===== config.mk =====
export PLATFORM = ihp-sg13g2
export DESIGN_NAME = drink_dispense_ctrl_flat
export DESIGN_NICKNAME = d
export VERILOG_FILES = /design/src/rtl/drink_pkg.sv /design/src/rtl/drink_dispense_ctrl_if.sv /design/src/rtl/dispense_timer.sv /design/src/rtl/drink_dispense_ctrl.sv /design/src/flat_wrapper.sv
export SDC_FILE = /design/constraint.sdc
export NUM_CORES = 1
export LEC_CHECK = 0
export ABC_AREA = 1
export BUFFER_PORTS_ARGS = -buffer_cell sg13g2_buf_2
export CORE_AREA = 24 24 87 90
export CTS_BUF_LIST = sg13g2_buf_4 sg13g2_buf_8
export DETAILED_ROUTE_END_ITERATION = 7
export DIE_AREA = 0 0 111 114
export PLACE_DENSITY = 0.73
export SYNTH_ARGS = -nofsm -noshare
export SYNTH_HDL_FRONTEND = slang
export SYNTH_SLANG_ARGS = --single-unit

===== constraint.sdc =====
create_clock -name clk -period 4.12 [get_ports clk]
set_input_delay 1.236 -clock clk [delete_from_list [all_inputs] [get_ports clk]]
set_output_delay 1.236 -clock clk [all_outputs]
set_load 0.01 [all_outputs]

===== src/rtl/drink_pkg.sv =====
// Shared definitions for the drink fill controller.
//   SIZE_SMALL / SIZE_LARGE : request size codes
//   state_e                 : controller FSM states
//   eff_cycles()            : maps a cycle-count parameter of 0 to 1
//   size_valid()            : true for a recognised size code
package drink_pkg;

  localparam logic [1:0] SIZE_SMALL = 2'b01;
  localparam logic [1:0] SIZE_LARGE = 2'b10;

  typedef enum logic [2:0] {
    IDLE,
    WAIT_CUP,
    ICE,
    POUR,
    FIN,
    ERR
  } state_e;

  function automatic int unsigned eff_cycles(input int unsigned cycles);
    return (cycles == 0) ? 1 : cycles;
  endfunction

  function automatic logic size_valid(input logic [1:0] size);
    return (size == SIZE_SMALL) || (size == SIZE_LARGE);
  endfunction

endpackage


===== src/rtl/drink_dispense_ctrl_if.sv =====
// Fill-request channel between the drink-selection FSMs (master) and the
// dispense controller (slave).
//   req_valid  master->slave  request present
//   req_size   master->slave  01 small, 10 large, others invalid
//   req_ready  slave->master  controller idle; transfer = req_valid & req_ready
//   busy       slave->master  controller not idle
//   done       slave->master  1-cycle pulse, pour completed
//   err        slave->master  1-cycle pulse, request aborted
interface drink_dispense_ctrl_if;
  logic       req_valid;
  logic [1:0] req_size;
  logic       req_ready;
  logic       busy;
  logic       done;
  logic       err;

  modport master (
    output req_valid, req_size,
    input  req_ready, busy, done, err
  );

  modport slave (
    input  req_valid, req_size,
    output req_ready, busy, done, err
  );
endinterface


===== src/rtl/dispense_timer.sv =====
// Loadable up/down counter shared by the wait, ice and pour phases.
// Saturates at 0 when counting down and at all-ones when counting up.
//   clk, reset : clock, async active-high reset (count -> 0)
//   load       : load load_val (highest priority)
//   load_val   : value to load
//   dec / inc  : count down / up (dec wins over inc)
//   count      : current value
//   zero       : count == 0
module dispense_timer #(
  parameter int unsigned CNT_W = 8
) (
  input  logic             clk,
  input  logic             reset,
  input  logic             load,
  input  logic [CNT_W-1:0] load_val,
  input  logic             inc,
  input  logic             dec,
  output logic [CNT_W-1:0] count,
  output logic             zero
);

  always_ff @(posedge clk or posedge reset) begin
    if (reset) begin
      count <= '0;
    end else if (load) begin
      count <= load_val;
    end else if (dec) begin
      if (count != '0) count <= count - 1'b1;
    end else if (inc) begin
      if (count != '1) count <= count + 1'b1;
    end
  end

  assign zero = (count == '0);

endmodule


===== src/rtl/drink_dispense_ctrl.sv =====
// Drink fill controller: accepts a cup-size request, waits for a cup, optionally
// gates ice, then holds the pour valve open for a size-dependent number of cycles.
// Optional feature macro: ICE_DISPENSE_EN (adds the ICE phase and ice_open port).
//   clk, reset   : clock, async active-high reset
//   req          : fill-request channel (slave side)
//   cup_present  : cup sensor, synchronous to clk
//   valve_open   : pour valve drive
//   ice_open     : ice gate drive (ICE_DISPENSE_EN only)
module drink_dispense_ctrl
  import drink_pkg::*;
#(
  parameter int unsigned SMALL_CYCLES = 5,
  parameter int unsigned LARGE_CYCLES = 8,
  parameter int unsigned WAIT_TIMEOUT = 16,
  parameter int unsigned ICE_CYCLES   = 3,
  parameter int unsigned CNT_W        = 8
) (
  input  logic                  clk,
  input  logic                  reset,
  drink_dispense_ctrl_if.slave  req,
  input  logic                  cup_present,
  output logic                  valve_open
`ifdef ICE_DISPENSE_EN
  ,
  output logic                  ice_open
`endif
);

  // Counter reload values are "cycles - 1" since the phase ends on the zero cycle.
  localparam logic [CNT_W-1:0] SMALL_LAST   = CNT_W'(eff_cycles(SMALL_CYCLES) - 1);
  localparam logic [CNT_W-1:0] LARGE_LAST   = CNT_W'(eff_cycles(LARGE_CYCLES) - 1);
  localparam logic [CNT_W-1:0] ICE_LAST     = CNT_W'(eff_cycles(ICE_CYCLES) - 1);
  localparam logic [CNT_W-1:0] TIMEOUT_LAST = CNT_W'(eff_cycles(WAIT_TIMEOUT) - 1);

`ifdef ICE_DISPENSE_EN
  localparam bit ICE_EN = 1'b1;
`else
  localparam bit ICE_EN = 1'b0;
`endif

  state_e           state, state_nxt;
  logic [1:0]       size_q;
  logic             ready_q, busy_q, done_q, err_q, valve_q;
  logic [CNT_W-1:0] pour_last;
  logic [CNT_W-1:0] count;
  logic             cnt_zero, cnt_load, cnt_inc, cnt_dec;
  logic [CNT_W-1:0] cnt_load_val;

  assign pour_last = (size_q == SIZE_LARGE) ? LARGE_LAST : SMALL_LAST;

  always_comb begin
    state_nxt    = state;
    cnt_load     = 1'b0;
    cnt_load_val = '0;
    cnt_inc      = 1'b0;
    cnt_dec      = 1'b0;
    unique case (state)
      IDLE: begin
        if (req.req_valid) begin
          cnt_load  = 1'b1;  // restart the cup-wait count from 0
          state_nxt = size_valid(req.req_size) ? WAIT_CUP : ERR;
        end
      end
      WAIT_CUP: begin
        // A cup arriving on the last wait cycle still wins over the timeout.
        if (cup_present) begin
          cnt_load = 1'b1;
          if (ICE_EN) begin
            cnt_load_val = ICE_LAST;
            state_nxt    = ICE;
          end else begin
            cnt_load_val = pour_last;
            state_nxt    = POUR;
          end
        end else if (count == TIMEOUT_LAST) begin
          state_nxt = ERR;
        end else begin
          cnt_inc = 1'b1;
        end
      end
      ICE: begin
        if (!cup_present) begin
          state_nxt = ERR;
        end else if (cnt_zero) begin
          cnt_load     = 1'b1;
          cnt_load_val = pour_last;
          state_nxt    = POUR;
        end else begin
          cnt_dec = 1'b1;
        end
      end
      POUR: begin
        if (!cup_present) begin
          state_nxt = ERR;  // cup removal beats completion
        end else if (cnt_zero) begin
          state_nxt = FIN;
        end else begin
          cnt_dec = 1'b1;
        end
      end
      FIN, ERR: state_nxt = IDLE;
      default:  state_nxt = IDLE;
    endcase
  end

  // Outputs are registered from the next state so they match a state decode
  // while still being cleared asynchronously by reset.
  always_ff @(posedge clk or posedge reset) begin
    if (reset) begin
      state   <= IDLE;
      size_q  <= 2'b00;
      ready_q <= 1'b1;
      busy_q  <= 1'b0;
      done_q  <= 1'b0;
      err_q   <= 1'b0;
      valve_q <= 1'b0;
`ifdef ICE_DISPENSE_EN
      ice_open <= 1'b0;
`endif
    end else begin
      state <= state_nxt;
      if ((state == IDLE) && req.req_valid && size_valid(req.req_size)) begin
        size_q <= req.req_size;
      end
      ready_q <= (state_nxt == IDLE);
      busy_q  <= (state_nxt != IDLE);
      done_q  <= (state_nxt == FIN);
      err_q   <= (state_nxt == ERR);
      valve_q <= (state_nxt == POUR);
`ifdef ICE_DISPENSE_EN
      ice_open <= (state_nxt == ICE);
`endif
    end
  end

  assign req.req_ready = ready_q;
  assign req.busy      = busy_q;
  assign req.done      = done_q;
  assign req.err       = err_q;
  assign valve_open    = valve_q;

  dispense_timer #(
    .CNT_W (CNT_W)
  ) u_timer (
    .clk      (clk),
    .reset    (reset),
    .load     (cnt_load),
    .load_val (cnt_load_val),
    .inc      (cnt_inc),
    .dec      (cnt_dec),
    .count    (count),
    .zero     (cnt_zero)
  );

endmodule


===== src/flat_wrapper.sv =====
// flat-port wrapper written by rule: the top's interface ports become plain ports
module drink_dispense_ctrl_flat import drink_pkg::*;
#(
  parameter int unsigned SMALL_CYCLES = 5,
  parameter int unsigned LARGE_CYCLES = 8,
  parameter int unsigned WAIT_TIMEOUT = 16,
  parameter int unsigned ICE_CYCLES   = 3,
  parameter int unsigned CNT_W        = 8
)
  (clk, reset, cup_present, valve_open, req_req_valid, req_req_size, req_req_ready, req_busy, req_done, req_err);
  drink_dispense_ctrl_if req_i ();
  input  logic clk;
  input  logic reset;
  input  logic cup_present;
  output logic valve_open;
  input wire logic [$bits(req_i.req_valid)-1:0] req_req_valid;
  input wire logic [$bits(req_i.req_size)-1:0] req_req_size;
  output wire logic [$bits(req_i.req_ready)-1:0] req_req_ready;
  output wire logic [$bits(req_i.busy)-1:0] req_busy;
  output wire logic [$bits(req_i.done)-1:0] req_done;
  output wire logic [$bits(req_i.err)-1:0] req_err;
  assign req_i.req_valid = req_req_valid;
  assign req_i.req_size = req_req_size;
  assign req_req_ready = req_i.req_ready;
  assign req_busy = req_i.busy;
  assign req_done = req_i.done;
  assign req_err = req_i.err;
  drink_dispense_ctrl #(.SMALL_CYCLES(SMALL_CYCLES), .LARGE_CYCLES(LARGE_CYCLES), .WAIT_TIMEOUT(WAIT_TIMEOUT), .ICE_CYCLES(ICE_CYCLES), .CNT_W(CNT_W)) u_core (.clk(clk), .reset(reset), .req(req_i), .cup_present(cup_present), .valve_open(valve_open));
endmodule

* Yosys cells after proc, flatten, opt, wreduce, memory -nomap -nowiden
Index checks and enable logic that the tools add are counted.
Operators by class: add/sub/neg operators 2, equal/unequal tests 12, muxes and demuxes 30, reductions and logical operators 12
Operators with widths (number):
- two-way mux 8 bit | 8
- two-way mux 3 bit | 8
- case mux 8 bit (2 select lines) | 1
- case mux 3 bit (4 select lines) | 1
- two-way mux 1 bit | 10
- == test 3 x 2 -> 1 bit (second input constant) | 3
- nonzero test 3 bit | 3
- adder 8 x 1 -> 8 bit (second input constant) | 1
- == test 8 x 4 -> 1 bit (second input constant) | 1
- logical NOT 8 bit | 1
- != test 8 bit (second input constant) | 1
- nonzero test 8 bit | 1
- subtractor 8 x 1 -> 8 bit (second input constant) | 1
- == test 3 bit (second input constant) | 2
- logical NOT 3 bit | 2
- == test 2 bit (second input constant) | 2
- == test 3 x 1 -> 1 bit (second input constant) | 1
- != test 3 x 2 -> 1 bit (second input constant) | 1
- case mux 1 bit (3 select lines) | 1
- AND reduction 3 bit | 1
- == test 2 x 1 -> 1 bit (second input constant) | 1
- logical AND 1 bit | 2
- two-way mux 2 bit | 1
- OR reduction 2 bit | 1
- logical OR 1 bit | 1
Storage, ports and cells: bits in registers 18, bits of input ports 6, output and inout bits 5, word-level logic and storage cells 64

* Depth between registers and ports, before layout
depth after elaboration 7, mapped depth 15, gate-level depth less buffers 15

* Cells and area by module
Synthesis repeated with hierarchy kept, for this count alone.
Unflattened totals: cells, all modules 183, area total of the unflattened synthesis 2411.3 sq um
Modules (own cells, without submodules):
- dispense_timer | instances 1, cells an instance 111, area an instance 1402.5 sq um, seq. area each 391.9 sq um
- drink_dispense_ctrl | instances 1, cells an instance 72, area an instance 1008.8 sq um, seq. area each 489.9 sq um

* Worst setup path after synthesis
OpenSTA, ideal clock, no wires.
path kind input-to-reg, start input port cup_present, end register u_core.u_timer.count[7], library setup time 0.118 ns, arrival time 2.208 ns, data required time 4.002 ns, slack 1.794 ns, stages 10, path buffers 0, cell sequence inv_1 > nor3_2 > xnor2_1 > nand2_2 > nor2_2 > nand3_1 > nand3_1 > nand2_1 > nand2_2 > nor2b_2
On the way: cells in the longest elaborated chain, start to end 4, elaborated cells on any way between the ends 15, those cells by class eq/ne: 1; mux: 11; reduce/logical: 3
RTL lines:
- start: declaration | RTL line flat_wrapper.sv:14 | input logic cup_present;
- two-way mux 1 bit, on equally long branches | RTL line drink_dispense_ctrl.sv:82, drink_dispense_ctrl.sv:66
- case mux 1 bit (3 select lines), or another cell as far along | RTL line drink_dispense_ctrl.sv:57 | unique case (state)
- != test 3 x 2 -> 1 bit (no line), or another cell as far along
- AND reduction 3 bit (no line) / two-way mux 8 bit (equally long branches)
- end signal: assignment | RTL line dispense_timer.sv:26 | count <= load_val;
- end signal: assignment | RTL line dispense_timer.sv:28 | if (count != '0) count <= count - 1'b1;
- end signal: assignment | RTL line dispense_timer.sv:30 | if (count != '1) count <= count + 1'b1;
- end: declaration | RTL line dispense_timer.sv:18 | output logic [CNT_W-1:0] count,
Several ways; a longest one is shown, not always the timed one. A chain may end at the register's enable or synchronous reset.

* Final worst setup path
Ends and elaborated chain as after synthesis.

==> impl_metrics.json <==
{
  "path_common_cell": "nand2_2",
  "fin_cells": 174,
  "grt_pass1_wl_um": 5860,
  "post-cts-setup-buffer-count": 0,
  "diodes": 0,
  "rsz0062_at_grt": "no",
  "drv_fanout": 0,
  "wl_per_cell_um": 20.2,
  "core_um2": 3800,
  "ys_warn_count": 1,
  "slew_headroom_pct": 90.9,
  "cts-hold-fix-buffers": 0,
  "first_iter_violations": 168,
  "fin_ws_ps": 1740,
  "drtAntennaViolNets": 0,
  "place_congestion": 0.470,
  "nFillCells": 204,
  "max_stage_delay_ps": 230,
  "layout_min_cycle_time_ps": 2380,
  "grt_max_degree": 9,
  "multiInputGateArea_um2": 1010,
  "avgSynthCellArea_um2": 13.4,
  "ys_ff_latch": 18,
  "cts_tree": "built",
  "grt-ovfl-total": 0,
  "htreeDepth": 2,
  "die_x_um": 111,
  "via_per_inst": 6.16,
  "timing.final.crit_share_pct": 57.9,
  "power_uw": 788,
  "stdcell_area_um2": 2250,
  "cp-end-kind": "register",
  "clk_pin_slew_ps": 40,
  "regArea_um2": 882,
  "fin_skew_ps": 2.57,
  "cp.arrival_ps": 2450,
  "wirelength_um": 3510,
  "io_buffers": 10,
  "fp.dieH_um": 114,
  "startpoint_type": "input port",
  "crit_fanout": 8,
  "yosys.area.top_type_share_pct": 42.9,
  "dpl_worst_slack_ps": 1550,
  "io_pins": 11,
  "insertion_delay_ps": 180,
  "synth_area_leaders": "dfrbpq_1 (43%), inv_1 (7.9%), nand2_1 (6.7%)",
  "clock_sink_count": 18,
  "slowest_stage": "xnor2_1",
  "crit_buf_inv": 3,
  "antenna_found_initial": 0,
  "clockBufferDepth": 2,
  "synth_common_cells": "inv_1 (30), nand2_1 (19), dfrbpq_1 (18)",
  "cp_cell_sequence": "buf_2 > inv_1 > nor3_2 > buf_1 > xnor2_1 > nand2_2 > nor2_2 > nand2_2 > nand2_2 > nand3_1 > nand2_1 > nand2_2 > nor2b_2",
  "tightest_slew_ps": 229,
  "nNetsFinal": 180,
  "hold_path.class": "reg2reg",
  "timing_worst_setup_path_type": "in2reg",
  "worstPathRequired_ps": 4190,
  "syn_nets": 160,
  "synthFlopType": "dfrbpq_1",
  "status": "completed",
  "powerDensity_nw_per_um2": 350,
  "whs_ps": 317,
  "final_core_util_pct": 59.3,
  "hold_viol": 0,
  "num_vias": 1072,
  "taps": 0,
  "initial_utilization_pct": 54.1,
  "setup_viol": 0,
  "ir_drop_v": 0.00105,
  "drive_above_1_share_pct": 15.5,
  "grtUsageTotal_pct": 4.21,
  "area_growth_pct": 9.52,
  "slew_violations": 0,
  "numCtsBuffers": 5,
  "cp_top_family": "simple AND/OR/NAND/NOR gates",
  "dpl.cell_count": 167,
  "dpl.hpwl_um": 2930,
  "rows": 16,
  "power.leakage_nw": 107,
  "yosys.area.top_type": "dfrbpq_1",
  "tns_ps": 0,
  "syn_inst": 154,
  "cts_resized": 0,
  "max_freq_mhz": 419,
  "dpl_cell_area_um2": 2170,
  "synth_most_common_cell": "inv_1",
  "ys_seq_area_share_pct": 42.9,
  "synth_area_um2": 2060,
  "drc": 0,
  "dr.pass1.iters": 4,
  "grt_pass1_vias": 1035,
  "synth_cell_type_count": 21,
  "cts_root_buf": "buf_4",
  "drv_cap": 0,
  "dieArea_um2": 12700
}
layout by cell type, fill, tap and decap left out, drive strengths merged:
cell type | synthesis | routed
nand2 | 25 | 25
o21ai | 11 | 11
buf | 0 | 18
a21oi | 5 | 5
nor3 | 4 | 4
a21o | 2 | 2
nor2b | 4 | 4
nor2 | 16 | 16
inv | 30 | 32
nand2b | 5 | 5
dfrbpq | 18 | 18
xnor2 | 7 | 7
nand3b | 4 | 4
nand3 | 14 | 14
nand4 | 3 | 3
nor4 | 2 | 2
a22oi | 4 | 4
cell type report:
type	instances	share of cell area (%)
inverters	30	7.25
repair buffers	13	4.99
multi-input cells	106	44.9
clock buffers	5	3.22
flip-flops and latches	18	39.1
clock inverters	2	0.483
report_power, final:
group | internal [mW] | switching [mW] | total, mW
combinational | 0.117 | 0.208 | 0.325
clock | 0.0460 | 0.0390 | 0.0850
sequential | 0.346 | 0.0317 | 0.378
total | 0.509 | 0.279 | 0.788
state kept, by name, summed over array words and instances, names as in the netlist:
register	count
u_core.req.done	1
u_core.req.busy	1
u_core.u_timer.count	8
u_core.req.req_ready	1
u_core.req.err	1
u_core.size_q	2
u_core.state	3
u_core.valve_open	1
path summary, 6_finish.rpt:
check,endpoint,slack (ps),start,depth (start not counted)
worst max-delay path,u_core.u_timer.count[7]$_DFFE_PP0P_,1740,cup_present,13
worst min-delay path,u_core.size_q[0]$_DFFE_PP0P_,320,u_core.size_q[0]$_DFFE_PP0P_,2
worst max register to register,u_core.u_timer.count[7]$_DFFE_PP0P_,2510,u_core.u_timer.count[1]$_DFFE_PP0P_,11
worst min register to register,u_core.size_q[0]$_DFFE_PP0P_,320,u_core.size_q[0]$_DFFE_PP0P_,2
max in group asynchronous,u_core.req.busy$_DFF_PP0_,2490,reset,3
min in group asynchronous,u_core.u_timer.count[2]$_DFFE_PP0P_,1370,reset,2
worst register-to-register path: cells and delay by family, from the launching register on:
kind	cells	stage delay, ps
buf+inv	2	290
simple gates	9	990
flops	1	230
routing by layer:
layer	GRT usage, %	wire (um)
Metal2	11.4	1820
Metal3	6.17	1390
Metal4	0	282
Metal5	0	17
kinds of logic (layout without fill, tap and decap cells):
kind of cell           after synthesis  count (layout)  share of synthesized area, %
flip-flops                          18              18                          42.9
AND/OR/NAND/NOR                     77              77                          33.9
buffers and inverters               30              50                          7.94
AO/OA/AOI/OAI                       22              22                          10.4
XOR/XNOR                             7               7                          4.94
Note: power is estimated with default switching activity, not from simulation.
